===== src/rtl/cpu_pkg.sv =====
// rtl/cpu_pkg.sv - shared opcode, state and ALU encodings plus instruction field positions
package cpu_pkg;

  typedef enum logic [3:0] {
    OP_NOP  = 4'h0,
    OP_MOVI = 4'h1,
    OP_ADD  = 4'h2,
    OP_SUB  = 4'h3,
    OP_JMP  = 4'h5,
    OP_JZ   = 4'h6,
    OP_HALT = 4'hF
  } opcode_t;

  typedef enum logic [2:0] {
    S_FETCH,
    S_DECODE,
    S_EXECUTE,
    S_WRITEBACK,
    S_HALTED
  } state_t;

  typedef enum logic [1:0] {
    ALU_PASS = 2'b00,
    ALU_ADD  = 2'b01,
    ALU_SUB  = 2'b10
  } alu_op_t;

  localparam int OP_MSB  = 15;
  localparam int OP_LSB  = 12;
  localparam int RD_MSB  = 10;
  localparam int RD_LSB  = 8;
  localparam int RS1_MSB = 6;
  localparam int RS1_LSB = 4;
  localparam int RS2_MSB = 2;
  localparam int RS2_LSB = 0;
  localparam int IMM_MSB = 7;
  localparam int IMM_LSB = 0;

endpackage


===== src/rtl/instr_decoder.sv =====
// rtl/instr_decoder.sv - combinational split of the instruction register into fields and class flags
module instr_decoder
  import cpu_pkg::*;
(
  input  logic [15:0] ir,
  output logic [3:0]  op,
  output logic [2:0]  rd,
  output logic [2:0]  rs1,
  output logic [2:0]  rs2,
  output logic [7:0]  imm,
  output logic        is_alu,
  output logic        writes_reg,
  output logic        illegal
);

  logic unused_ir11;

  assign op  = ir[OP_MSB:OP_LSB];
  assign rd  = ir[RD_MSB:RD_LSB];
  assign rs1 = ir[RS1_MSB:RS1_LSB];
  assign rs2 = ir[RS2_MSB:RS2_LSB];
  assign imm = ir[IMM_MSB:IMM_LSB];
  assign unused_ir11 = ir[11];

  always_comb begin
    is_alu     = 1'b0;
    writes_reg = 1'b0;
    illegal    = 1'b0;
    case (op)
      OP_ADD, OP_SUB: begin
        is_alu     = 1'b1;
        writes_reg = 1'b1;
      end
      OP_MOVI: writes_reg = 1'b1;
      OP_NOP, OP_JMP, OP_JZ, OP_HALT: ;
      default: illegal = 1'b1;
    endcase
  end

endmodule


===== src/rtl/control_sequencer.sv =====
// rtl/control_sequencer.sv - fetch/decode/execute/writeback sequencer driving register file and ALU
module control_sequencer
  import cpu_pkg::*;
#(
  parameter int ADDR_BITS = 3,
  parameter int DATA_BITS = 8,
  parameter int PC_BITS   = 8
) (
  input  logic                 clk,
  input  logic                 reset,
  output logic [PC_BITS-1:0]   imem_addr,
  output logic                 imem_rd_en,
  input  logic [15:0]          imem_data,
  output logic [ADDR_BITS-1:0] rd0_addr,
  output logic [ADDR_BITS-1:0] rd1_addr,
  output logic                 rd0_enable,
  output logic                 rd1_enable,
  output logic [1:0]           alu_op,
  input  logic [DATA_BITS-1:0] alu_result,
  input  logic                 alu_zero,
  output logic [ADDR_BITS-1:0] wr_addr,
  output logic                 wr_enable,
  output logic [DATA_BITS-1:0] wr_data,
  output logic                 halted,
  output logic                 illegal_op
);

  state_t               state, state_next;
  logic [PC_BITS-1:0]   pc;
  logic [15:0]          ir;
  logic [DATA_BITS-1:0] result;
  logic                 zflag;

  logic [3:0] dec_op;
  logic [2:0] dec_rd, dec_rs1, dec_rs2;
  logic [7:0] dec_imm;
  logic       dec_is_alu, dec_writes_reg, dec_illegal;

  instr_decoder u_decoder (
    .ir         (ir),
    .op         (dec_op),
    .rd         (dec_rd),
    .rs1        (dec_rs1),
    .rs2        (dec_rs2),
    .imm        (dec_imm),
    .is_alu     (dec_is_alu),
    .writes_reg (dec_writes_reg),
    .illegal    (dec_illegal)
  );

  assign imem_addr = pc;

  always_ff @(posedge clk or negedge reset) begin
    if (!reset) begin
      state <= S_FETCH;
    end else begin
      state <= state_next;
    end
  end

  // Datapath registers follow the state the FSM is leaving on this edge.
  always_ff @(posedge clk or negedge reset) begin
    if (!reset) begin
      pc     <= '0;
      ir     <= '0;
      result <= '0;
      zflag  <= 1'b0;
    end else begin
      case (state)
        S_DECODE: begin
          ir <= imem_data;
          pc <= pc + PC_BITS'(1);
        end
        S_EXECUTE: begin
          if (dec_is_alu) begin
            result <= alu_result;
            zflag  <= alu_zero;
          end else if (dec_op == OP_MOVI) begin
            result <= DATA_BITS'(dec_imm);
          end else if (dec_op == OP_JMP || (dec_op == OP_JZ && zflag)) begin
            pc <= PC_BITS'(dec_imm);
          end
        end
        default: ;
      endcase
    end
  end

  always_comb begin
    state_next = state;
    imem_rd_en = 1'b0;
    rd0_addr   = '0;
    rd1_addr   = '0;
    rd0_enable = 1'b0;
    rd1_enable = 1'b0;
    alu_op     = ALU_PASS;
    wr_addr    = '0;
    wr_enable  = 1'b0;
    wr_data    = '0;
    halted     = 1'b0;
    illegal_op = 1'b0;
    case (state)
      S_FETCH: begin
        // Held low while reset is asserted so every output reads 0 in reset.
        imem_rd_en = reset;
        state_next = S_DECODE;
      end
      S_DECODE: state_next = S_EXECUTE;
      S_EXECUTE: begin
        state_next = S_FETCH;
        if (dec_is_alu) begin
          rd0_addr   = ADDR_BITS'(dec_rs1);
          rd1_addr   = ADDR_BITS'(dec_rs2);
          rd0_enable = 1'b1;
          rd1_enable = 1'b1;
          alu_op     = (dec_op == OP_SUB) ? ALU_SUB : ALU_ADD;
        end
        if (dec_writes_reg) state_next = S_WRITEBACK;
        if (dec_op == OP_HALT) state_next = S_HALTED;
        illegal_op = dec_illegal;
      end
      S_WRITEBACK: begin
        wr_enable  = 1'b1;
        wr_addr    = ADDR_BITS'(dec_rd);
        wr_data    = result;
        state_next = S_FETCH;
      end
      S_HALTED: halted = 1'b1;
      default:  state_next = S_FETCH;
    endcase
  end

endmodule


===== config.mk =====
export PLATFORM = ihp-sg13g2
export DESIGN_NAME = control_sequencer
export DESIGN_NICKNAME = d
export VERILOG_FILES = /design/src/rtl/cpu_pkg.sv /design/src/rtl/instr_decoder.sv /design/src/rtl/control_sequencer.sv
export SDC_FILE = /design/constraint.sdc
export NUM_CORES = 1
export LEC_CHECK = 0
export BUFFER_PORTS_ARGS = -buffer_cell sg13g2_buf_2
export CORE_UTILIZATION = 35
export DETAILED_ROUTE_END_ITERATION = 7
export MAX_ROUTING_LAYER = Metal4
export PLACE_DENSITY = 0.69
export SETUP_SLACK_MARGIN = 0.1
export SYNTH_ARGS = -nofsm -noshare
export SYNTH_HDL_FRONTEND = slang
export SYNTH_SLANG_ARGS = --single-unit

===== constraint.sdc =====
create_clock -name clk -period 1.45 [get_ports clk]
set_input_delay 0.29 -clock clk [delete_from_list [all_inputs] [get_ports clk]]
set_output_delay 0.29 -clock clk [all_outputs]
set_load 0.03 [all_outputs]

==> results of run 1 <==
-- layer usage --
metal	up-vias	global-route usage (%)	routed length (um)
Metal1	823	-	-
Metal2	624	14.01	3681
Metal3	26	9.228	3123
Metal4	0	0.3536	157
Metal5	-	-	0
-- synth_stat cells (all sizes together) --
| library cell | count |
|---|---|
| or2 | 2 |
| buf | 10 |
| nor2 | 10 |
| nand4 | 4 |
| nand2b | 2 |
| a221oi | 1 |
| nor2b | 3 |
| dfrbpq | 35 |
| mux2 | 31 |
| nand3 | 5 |
| a21oi | 1 |
| and2 | 23 |
| nor3 | 3 |
| nor4 | 2 |
| o21ai | 20 |
| a22oi | 5 |
| nand3b | 1 |
| nand2 | 11 |
| inv | 9 |
| and4 | 1 |
-- through the flow --
stage | hold WS (ps) | util, % | cells
2_1_floorplan | 297.9 | - | 179
3_3_place_gp | 307.2 | 42.52 | 244
3_5_place_dp | 308.9 | 42.52 | 244
4_1_cts | 217.5 | 44.78 | 261
5_1_grt | 202.3 | 47.04 | 269
6_report | 227.1 | 47.04 | 269
-- power by group through the flow --
stage / logic [mW] / clock network (mW) / registers (mW)
2_1_floorplan: 1.07 / 0 / 2.24
3_3_place_gp: 1.52 / 0 / 2.23
3_5_place_dp: 1.55 / 0 / 2.24
4_1_cts: 1.58 / 0.479 / 2.23
5_1_grt: 1.84 / 0.518 / 2.28
6_report: 1.68 / 0.465 / 2.23
-- critical path, stage by stage (launching register included) --
cell	delay (ps)
dfrbpq_2	210
nor2b_2	120
nand2_2	80
nor2_2	130
buf_8	110
and2_1	90
buf_4	110
-- worst max path at each step --
stage,startpoint,end,slack [ps]
finish,state[1]$_DFFE_PN0N_,alu_op[1],100
global route,state[1]$_DFFE_PN0N_,rd0_addr[1],20
CTS,state[0]$_DFFE_PN0N_,wr_data[3],110
detailed placement,state[1]$_DFFE_PN0N_,result[3]$_DFFE_PN0P_,190
global placement,state[1]$_DFFE_PN0N_,rd0_addr[1],210
floorplan,state[1]$_DFFE_PN0N_,alu_op[0],200
-- cell families (layout without fill, tap and decap cells) --
kind of cell / after synthesis / in the layout / share of synthesized area, %
AOI/OAI and AO/OA: 27 / 27 / 7.917
DFF: 35 / 35 / 52.36
and+or+nand+nor: 67 / 67 / 18.34
buffers and inverters: 19 / 109 / 4.211
muxes: 31 / 31 / 17.18
-- sequential cells by signal (all words and copies together) (netlist names) --
register,flops
imem_addr,8
state,3
zflag,1
ir,15
result,8
-- repair_timing --
item | in CTS | in global routing
setup endpoints to repair | 16 | 32
setup buffers | 3 | 8
pin swaps | 3 | 6
gates resized for setup | 7 | 23
-- area by class of cell --
| type | instances | area [sq um] | area share [%] |
|---|---|---|---|
| multi-input cells | 125 | 1437 | 33.67 |
| clock inverters | 5 | 27.22 | 0.6378 |
| clock buffers | 9 | 130.6 | 3.061 |
| repair buffers | 86 | 899.9 | 21.09 |
| inverters | 9 | 50.80 | 1.190 |
| flip-flops and latches | 35 | 1722 | 40.35 |
==> impl_metrics.env, run 1 <==
export IMPL_fp_row_count=25
export IMPL_cts_tree="done"
export IMPL_power_frac_seq_pct=51.0
export IMPL_postLayoutCellArea_sq_mm=0.004267
export IMPL_fill_cells=545
export IMPL_worstSetupEndpointType="primary output"
export IMPL_numPortBuffers=58
export IMPL_cts_root_buffer="buf_4"
export IMPL_finalCriticalPeriod_ps=1355
export IMPL_finalHoldViolCount=0
export IMPL_p_total_mw=4.366
export IMPL_first_pass_iters=4
export IMPL_start_util_pct=36.10
export IMPL_final_cell_mix="buf_2 (51), mux2_1 (31), dfrbpq_1 (31), and2_1 (21), buf_1 (21)"
export IMPL_taps=0
export IMPL_syn_nets=206
export IMPL_ioPinCount=60
export IMPL_final_max_slew_viol_count=0
export IMPL_max_cap_violations=0
export IMPL_fin_setup_tns_ps=0
export IMPL_crit_type="flip-flop to primary output"
export IMPL_routed_wl_um=6963
export IMPL_holdPathEnd="ir[15]$_DFFE_PN0P_"
export IMPL_ctsLongestPathBuffers=2
export IMPL_status="finished clean"
export IMPL_grt_pass1_vias=1570
export IMPL_critPathArrivalTime_ps=1060
export IMPL_finalCritPeriodShare_pct=93.45
export IMPL_clk_pin_slew_ps=40
export IMPL_syn_avg_cell_area_sq_um=18.30
export IMPL_netlist_instances=179
export IMPL_finClkSkew_ps=6.093
export IMPL_p_int_mw=3.050
export IMPL_power_density_mw_per_mm2=1023
export IMPL_timing_rr_end="result[3]$_DFFE_PN0P_"
export IMPL_clock_latency_ps=230
export IMPL_swShare_pct=30.14
export IMPL_grt_ovfl_total=0
export IMPL_antenna_found_initial=0
export IMPL_cts_buffers=9
export IMPL_grt_usage_pct=8.002
export IMPL_n_antenna_cell=0
export IMPL_cts_hold_buf=0
export IMPL_r2r_cells=6
export IMPL_wl_per_cell_um=25.88
export IMPL_worst_setup_path_start_kind="flip-flop"
export IMPL_rsz0062_at_grt="yes"
export IMPL_fmaxAchievable_mhz=738.0
export IMPL_combPwrFrac_pct=38.4
export IMPL_hold_path_depth=3
export IMPL_die_h_um=131.7
export IMPL_yosysWarnings=1
export IMPL_place_area_sq_mm=0.003857
export IMPL_drive_above_1_share_pct=31.97
export IMPL_worstMarginPinSlew_ps=337.5
export IMPL_yosysUniqueCellTypes=25
export IMPL_power_frac_clock_pct=10.7
export IMPL_layout_commonest_cell="buf_2"
export IMPL_clkSinkCount=35
export IMPL_synth_seq_cells=35
export IMPL_timing_rr_start="state[1]$_DFFE_PN0N_"
export IMPL_syn_cell_area_sq_mm=0.003275
export IMPL_peakVddDrop_mv=7.203
export IMPL_grt_max_degree=9
export IMPL_p_leak_nw=327.8
export IMPL_core_sq_mm=0.009072
export IMPL_synthTopCellsByArea="dfrbpq_1 (52%), mux2_1 (17%), and2_1 (6.4%)"
export IMPL_gp_congestion=0.6230
export IMPL_die_w_um=131.7
export IMPL_h_tree_depth=3
export IMPL_worst_slack_ps=95.04
export IMPL_p_switching_mw=1.316
export IMPL_dieArea_sq_mm=0.01735
export IMPL_yosysSeqAreaShare_pct=52.36
export IMPL_relSlewSlack_pct=86.54
export IMPL_cp_required_ps=1160
export IMPL_drc=0
export IMPL_yosysTopAreaCell="dfrbpq_1"
export IMPL_r2r_setup_slack_ps=160
export IMPL_drv_fanout=0
export IMPL_drt_iter0_drc=81
export IMPL_setup_violations=0
export IMPL_viasPerCell=5.476
export IMPL_hp_start="imem_data[15]"
export IMPL_dp_hpwl_um=5420
export IMPL_dpl_worst_slack_ps=189.8
export IMPL_vias=1473
export IMPL_worstPathMaxFanout=6
export IMPL_finalNetCount=293
export IMPL_syn2layout_area_growth_pct=30.30
export IMPL_synth_top_cell_area_share_pct=52.36
export IMPL_hold_path_class="input pin to flip-flop"
export IMPL_grt_pass1_wl_um=10650
export IMPL_ant_nets=0
Power figures use the tool's default switching activity.
==> inputs of run 2 (changes only) <==
- BUFFER_PORTS_ARGS: -buffer_cell sg13g2_buf_2 -> not set
- DONT_BUFFER_PORTS: not set -> 1
- GPL_ROUTABILITY_DRIVEN: not set -> 0
- PLACE_DENSITY: 0.69 -> 0.61
==> impl_metrics.env, run 2 (synthesized netlist as in run 1, its figures left out) <==
export IMPL_crit_chain="nor2b_2, nand2_2, nor2_2, buf_2, and2_2"
export IMPL_final_max_slew_viol_count=0
export IMPL_routed_wl_um=6618
export IMPL_path_depth=5
export IMPL_fin_setup_tns_ps=0
export IMPL_crit_family="simple AND/OR/NAND/NOR gates"
export IMPL_slowest_stage="dfrbpq_2"
export IMPL_first_pass_iters=4
export IMPL_status="finished clean"
export IMPL_crit_type="flip-flop to primary output"
export IMPL_final_cell_mix="mux2_1 (31), dfrbpq_1 (31), buf_1 (27), o21ai_1 (20), and2_2 (13)"
export IMPL_top_register="ir"
export IMPL_drc=0
export IMPL_cp_required_ps=1160
export IMPL_setup_violations=0
export IMPL_critPathArrivalTime_ps=1020
export IMPL_timing_rr_start="state[1]$_DFFE_PN0N_"
export IMPL_critPathCapture="rd1_addr[1]"
export IMPL_wl_per_cell_um=29.54
export IMPL_timing_rr_end="result[1]$_DFFE_PN0P_"
export IMPL_core_sq_mm=0.009072
export IMPL_grt_pass1_vias=1314
export IMPL_finalHoldViolCount=0
export IMPL_worst_slack_ps=140.7
export IMPL_ctsLongestPathBuffers=2
export IMPL_drive_above_1_share_pct=20.98
export IMPL_viasPerCell=6.063
export IMPL_hold_path_class="input pin to flip-flop"
export IMPL_dpl_worst_slack_ps=160.0
export IMPL_fmaxAchievable_mhz=763.8
export IMPL_worstPathMaxFanout=5
export IMPL_cts_buffers=9
export IMPL_die_h_um=131.7
export IMPL_finalCriticalPeriod_ps=1309
export IMPL_hold_path_depth=2
export IMPL_grt_max_degree=37
export IMPL_power_density_mw_per_mm2=1123
export IMPL_crit_start="state[1]$_DFFE_PN0N_"
export IMPL_grt_usage_pct=7.497
export IMPL_worstMarginPinSlew_ps=292.3
export IMPL_finalCritPeriodShare_pct=90.30
export IMPL_ioPinCount=60
export IMPL_drv_fanout=0
export IMPL_path_buf_inv=1
export IMPL_h_tree_depth=3
export IMPL_cts_root_buffer="buf_4"
export IMPL_ant_nets=0
export IMPL_fp_row_count=25
export IMPL_syn2layout_area_growth_pct=15.29
export IMPL_dp_hpwl_um=5040
export IMPL_peakVddDrop_mv=4.843
export IMPL_antenna_found_initial=0
export IMPL_crit_path_max_incr_delay_ps=210
export IMPL_start_util_pct=36.10
export IMPL_taps=0
export IMPL_wirelength_metal2_um=3379
export IMPL_grt_pass1_wl_um=9712
export IMPL_worst_setup_path_start_kind="flip-flop"
export IMPL_clk_pin_slew_ps=40
export IMPL_p_leak_nw=349.5
export IMPL_grt_ovfl_total=0
export IMPL_cts_tree="done"
export IMPL_finalNetCount=248
export IMPL_clkSinkCount=35
export IMPL_dieArea_sq_mm=0.01735
export IMPL_max_cap_violations=0
export IMPL_r2r_setup_slack_ps=210
export IMPL_n_antenna_cell=0
export IMPL_die_w_um=131.7
export IMPL_vias=1358
export IMPL_largest_register_ffs=15
export IMPL_rsz0062_at_grt="yes"
export IMPL_dr_wl_metal3_um=3020
export IMPL_worstSetupEndpointType="primary output"
export IMPL_r2r_cells=6
export IMPL_relSlewSlack_pct=88.34
export IMPL_drt_iter0_drc=137
export IMPL_finClkSkew_ps=6.954
export IMPL_numPortBuffers=0
export IMPL_wl_metal4_um=218
export IMPL_clock_latency_ps=220
run 2: worst min-delay path by stage:
stage	startpoint	endpoint	slack (ps)
after floorplan	ir[10]$_DFFE_PN0P_	ir[10]$_DFFE_PN0P_	300
after global placement	result[2]$_DFFE_PN0P_	result[2]$_DFFE_PN0P_	310
after detailed placement	result[4]$_DFFE_PN0P_	result[4]$_DFFE_PN0P_	310
after CTS	imem_data[15]	ir[15]$_DFFE_PN0P_	150
after global routing	imem_data[0]	ir[0]$_DFFE_PN0P_	140
final	imem_data[14]	ir[14]$_DFFE_PN0P_	160
run 2: what timing repair did:
item,in CTS,in global routing
setup buffers,8,11
hold buffers,0,0
resized for setup,24,10
pin swaps,3,5
endpoints found under the setup margin,18,23
run 2: cell type report:
type / instances / area [sq um]
Sequential cell: 35 / 1722
Fill cell: 561 / 5296
Timing Repair Buffer: 41 / 382.8
Inverter: 9 / 56.25
Clock buffer: 9 / 130.6
Multi-Input combinational cell: 125 / 1457
Clock inverter: 5 / 27.22
run 2: metrics by stage:
step                      std cells  hold WS (ps)  power (mW)  utilization (%)  cell area [sq um]
after global placement          191         307.4       3.600            36.92               3349
after detailed placement        191         309.3       3.627            36.92               3349
after floorplan                 179         297.9       3.310                -               3275
after global routing            224         141.5       4.511            41.62               3776
final                           224         163.6       4.240            41.62               3776
after CTS                       213         148.2       4.177            40.14               3642
run 2: where the power goes:
part	total (mW)	switching (mW)	internal, mW
Combinational	1.52	0.764	0.755
Sequential	2.26	0.289	1.97
Clock	0.461	0.224	0.237
Total	4.24	1.28	2.96
run 2: worst reg2reg max path: cells and delay by family (launching register included):
kind	cells	stage delay, ps
AND/OR/NAND/NOR	3	430
multiplexers	1	180
buffers and inverters	2	290
flip-flops	1	210
run 2: metal layers:
layer,share of wire [%],GRT usage (%),vias up
Metal3,46,8.699,32
Metal2,51,13.38,593
Metal4,3.3,0,0
Metal5,0,-,-
Metal1,-,-,733
==> inputs of run 3 (changes only) <==
- CORE_ASPECT_RATIO: not set -> 0.8
- SLEW_MARGIN: not set -> 10
==> impl_metrics.env, run 3 (synthesized netlist as in run 1, its figures left out) <==
export IMPL_finalHoldViolCount=0
export IMPL_status="finished clean"
export IMPL_slowest_stage="dfrbpq_2"
export IMPL_fp_row_count=22
export IMPL_drv_fanout=0
export IMPL_finalCriticalPeriod_ps=1318
export IMPL_dpl_worst_slack_ps=184.4
export IMPL_numPortBuffers=0
export IMPL_path_buf_inv=1
export IMPL_cts_root_buffer="buf_4"
export IMPL_fin_setup_tns_ps=0
export IMPL_syn2layout_area_growth_pct=14.52
export IMPL_timing_rr_end="result[2]$_DFFE_PN0P_"
export IMPL_max_cap_violations=0
export IMPL_crit_chain="nor2b_2, nand2_2, nor2_2, buf_8, and2_2"
export IMPL_grt_pass1_vias=1416
export IMPL_hp_start="imem_data[15]"
export IMPL_ioPinCount=60
export IMPL_taps=0
export IMPL_die_h_um=121.5
export IMPL_cts_tree="done"
export IMPL_worst_setup_path_start_kind="flip-flop"
export IMPL_antenna_found_initial=0
export IMPL_n_antenna_cell=0
export IMPL_worstPathMaxFanout=8
export IMPL_vias=1333
export IMPL_final_max_slew_viol_count=0
export IMPL_crit_type="flip-flop to primary output"
export IMPL_core_sq_mm=0.008941
export IMPL_finalNetCount=244
export IMPL_hold_path_depth=2
export IMPL_hold_path_class="input pin to flip-flop"
export IMPL_routed_wl_um=6885
export IMPL_ant_nets=0
export IMPL_worst_slack_ps=131.8
export IMPL_critPathArrivalTime_ps=1030
export IMPL_holdPathEnd="ir[15]$_DFFE_PN0P_"
export IMPL_drive_above_1_share_pct=20.91
export IMPL_r2r_cells=7
export IMPL_largest_register_ffs=15
export IMPL_cts_buffers=9
export IMPL_final_cell_mix="mux2_1 (31), dfrbpq_1 (31), buf_1 (24), o21ai_1 (20)"
export IMPL_grt_usage_pct=7.806
export IMPL_timing_rr_start="state[1]$_DFFE_PN0N_"
export IMPL_finalCritPeriodShare_pct=90.91
export IMPL_r2r_setup_slack_ps=180
export IMPL_crit_path_max_incr_delay_ps=190
export IMPL_drt_iter0_drc=91
export IMPL_cp_required_ps=1160
export IMPL_worstSetupEndpointType="primary output"
export IMPL_clk_pin_slew_ps=40
export IMPL_grt_max_degree=37
export IMPL_grt_ovfl_total=0
export IMPL_clock_latency_ps=230
export IMPL_top_register="ir"
export IMPL_viasPerCell=6.059
export IMPL_peakVddDrop_mv=12.50
export IMPL_fmaxAchievable_mhz=758.6
export IMPL_dieArea_sq_mm=0.01740
export IMPL_setup_violations=0
export IMPL_relSlewSlack_pct=90.66
export IMPL_ctsLongestPathBuffers=2
export IMPL_wl_per_cell_um=31.30
export IMPL_start_util_pct=36.63
export IMPL_hold_ws_ps=152.3
export IMPL_dp_hpwl_um=5132
export IMPL_grt_pass1_wl_um=10200
export IMPL_rsz0062_at_grt="yes"
export IMPL_h_tree_depth=3
export IMPL_cts_hold_buf=0
export IMPL_die_w_um=143.2
export IMPL_drc=0
export IMPL_p_leak_nw=343.1
export IMPL_worstMarginPinSlew_ps=234.2
export IMPL_power_density_mw_per_mm2=1136
export IMPL_first_pass_iters=4
export IMPL_p_total_mw=4.261
export IMPL_clkSinkCount=35
export IMPL_crit_family="simple AND/OR/NAND/NOR gates"
export IMPL_finClkSkew_ps=2.582
-- run 3: power breakdown --
| part | switching, mW | internal (mW) | total (mW) |
|---|---|---|---|
| clock network | 0.240 | 0.237 | 0.477 |
| registers | 0.309 | 1.97 | 2.28 |
| logic | 0.755 | 0.749 | 1.50 |
| total | 1.30 | 2.96 | 4.26 |
-- run 3: how the worst max path moves through the flow --
stage	endpoint	slack, ps	cells past startpoint	start
after detailed placement	result[0]$_DFFE_PN0P_	180	5	state[1]$_DFFE_PN0N_
after global routing	rd1_addr[1]	50	5	state[1]$_DFFE_PN0N_
after floorplan	alu_op[0]	200	4	state[1]$_DFFE_PN0N_
final	rd1_addr[1]	130	5	state[1]$_DFFE_PN0N_
after CTS	rd0_addr[1]	80	5	state[1]$_DFFE_PN0N_
after global placement	result[5]$_DFFE_PN0P_	190	5	state[1]$_DFFE_PN0N_
-- run 3: area by class of cell --
type                       count  area (sq um)
multi-input combinational    125          1464
sequential                    35          1722
clock buffer                   9         130.6
timing repair buffer          37         355.6
clock inverter                 5         27.22
inverter                       9         50.80
fill                         551          5191
-- run 3: layer usage --
layer	vias up	routed length, um	GRT usage [%]	share of wire (%)
Metal1	727	-	-	-
Metal2	598	3412	13.16	50
Metal3	8	3417	9.673	50
Metal4	0	55	0	0.80
Metal5	-	0	-	0
-- run 3: metrics by stage --
step           util, %  std cells  area, sq um
2_1_floorplan        -        179         3275
3_3_place_gp     37.56        192         3358
3_5_place_dp     37.56        192         3358
4_1_cts          40.63        211         3632
5_1_grt          41.94        220         3750
6_report         41.94        220         3750
-- run 3: what timing repair did --
item	4_1_cts	5_1_grt
endpoints found under the setup margin	18	30
setup buffers	5	9
resized for setup	19	14
pin swaps	4	5
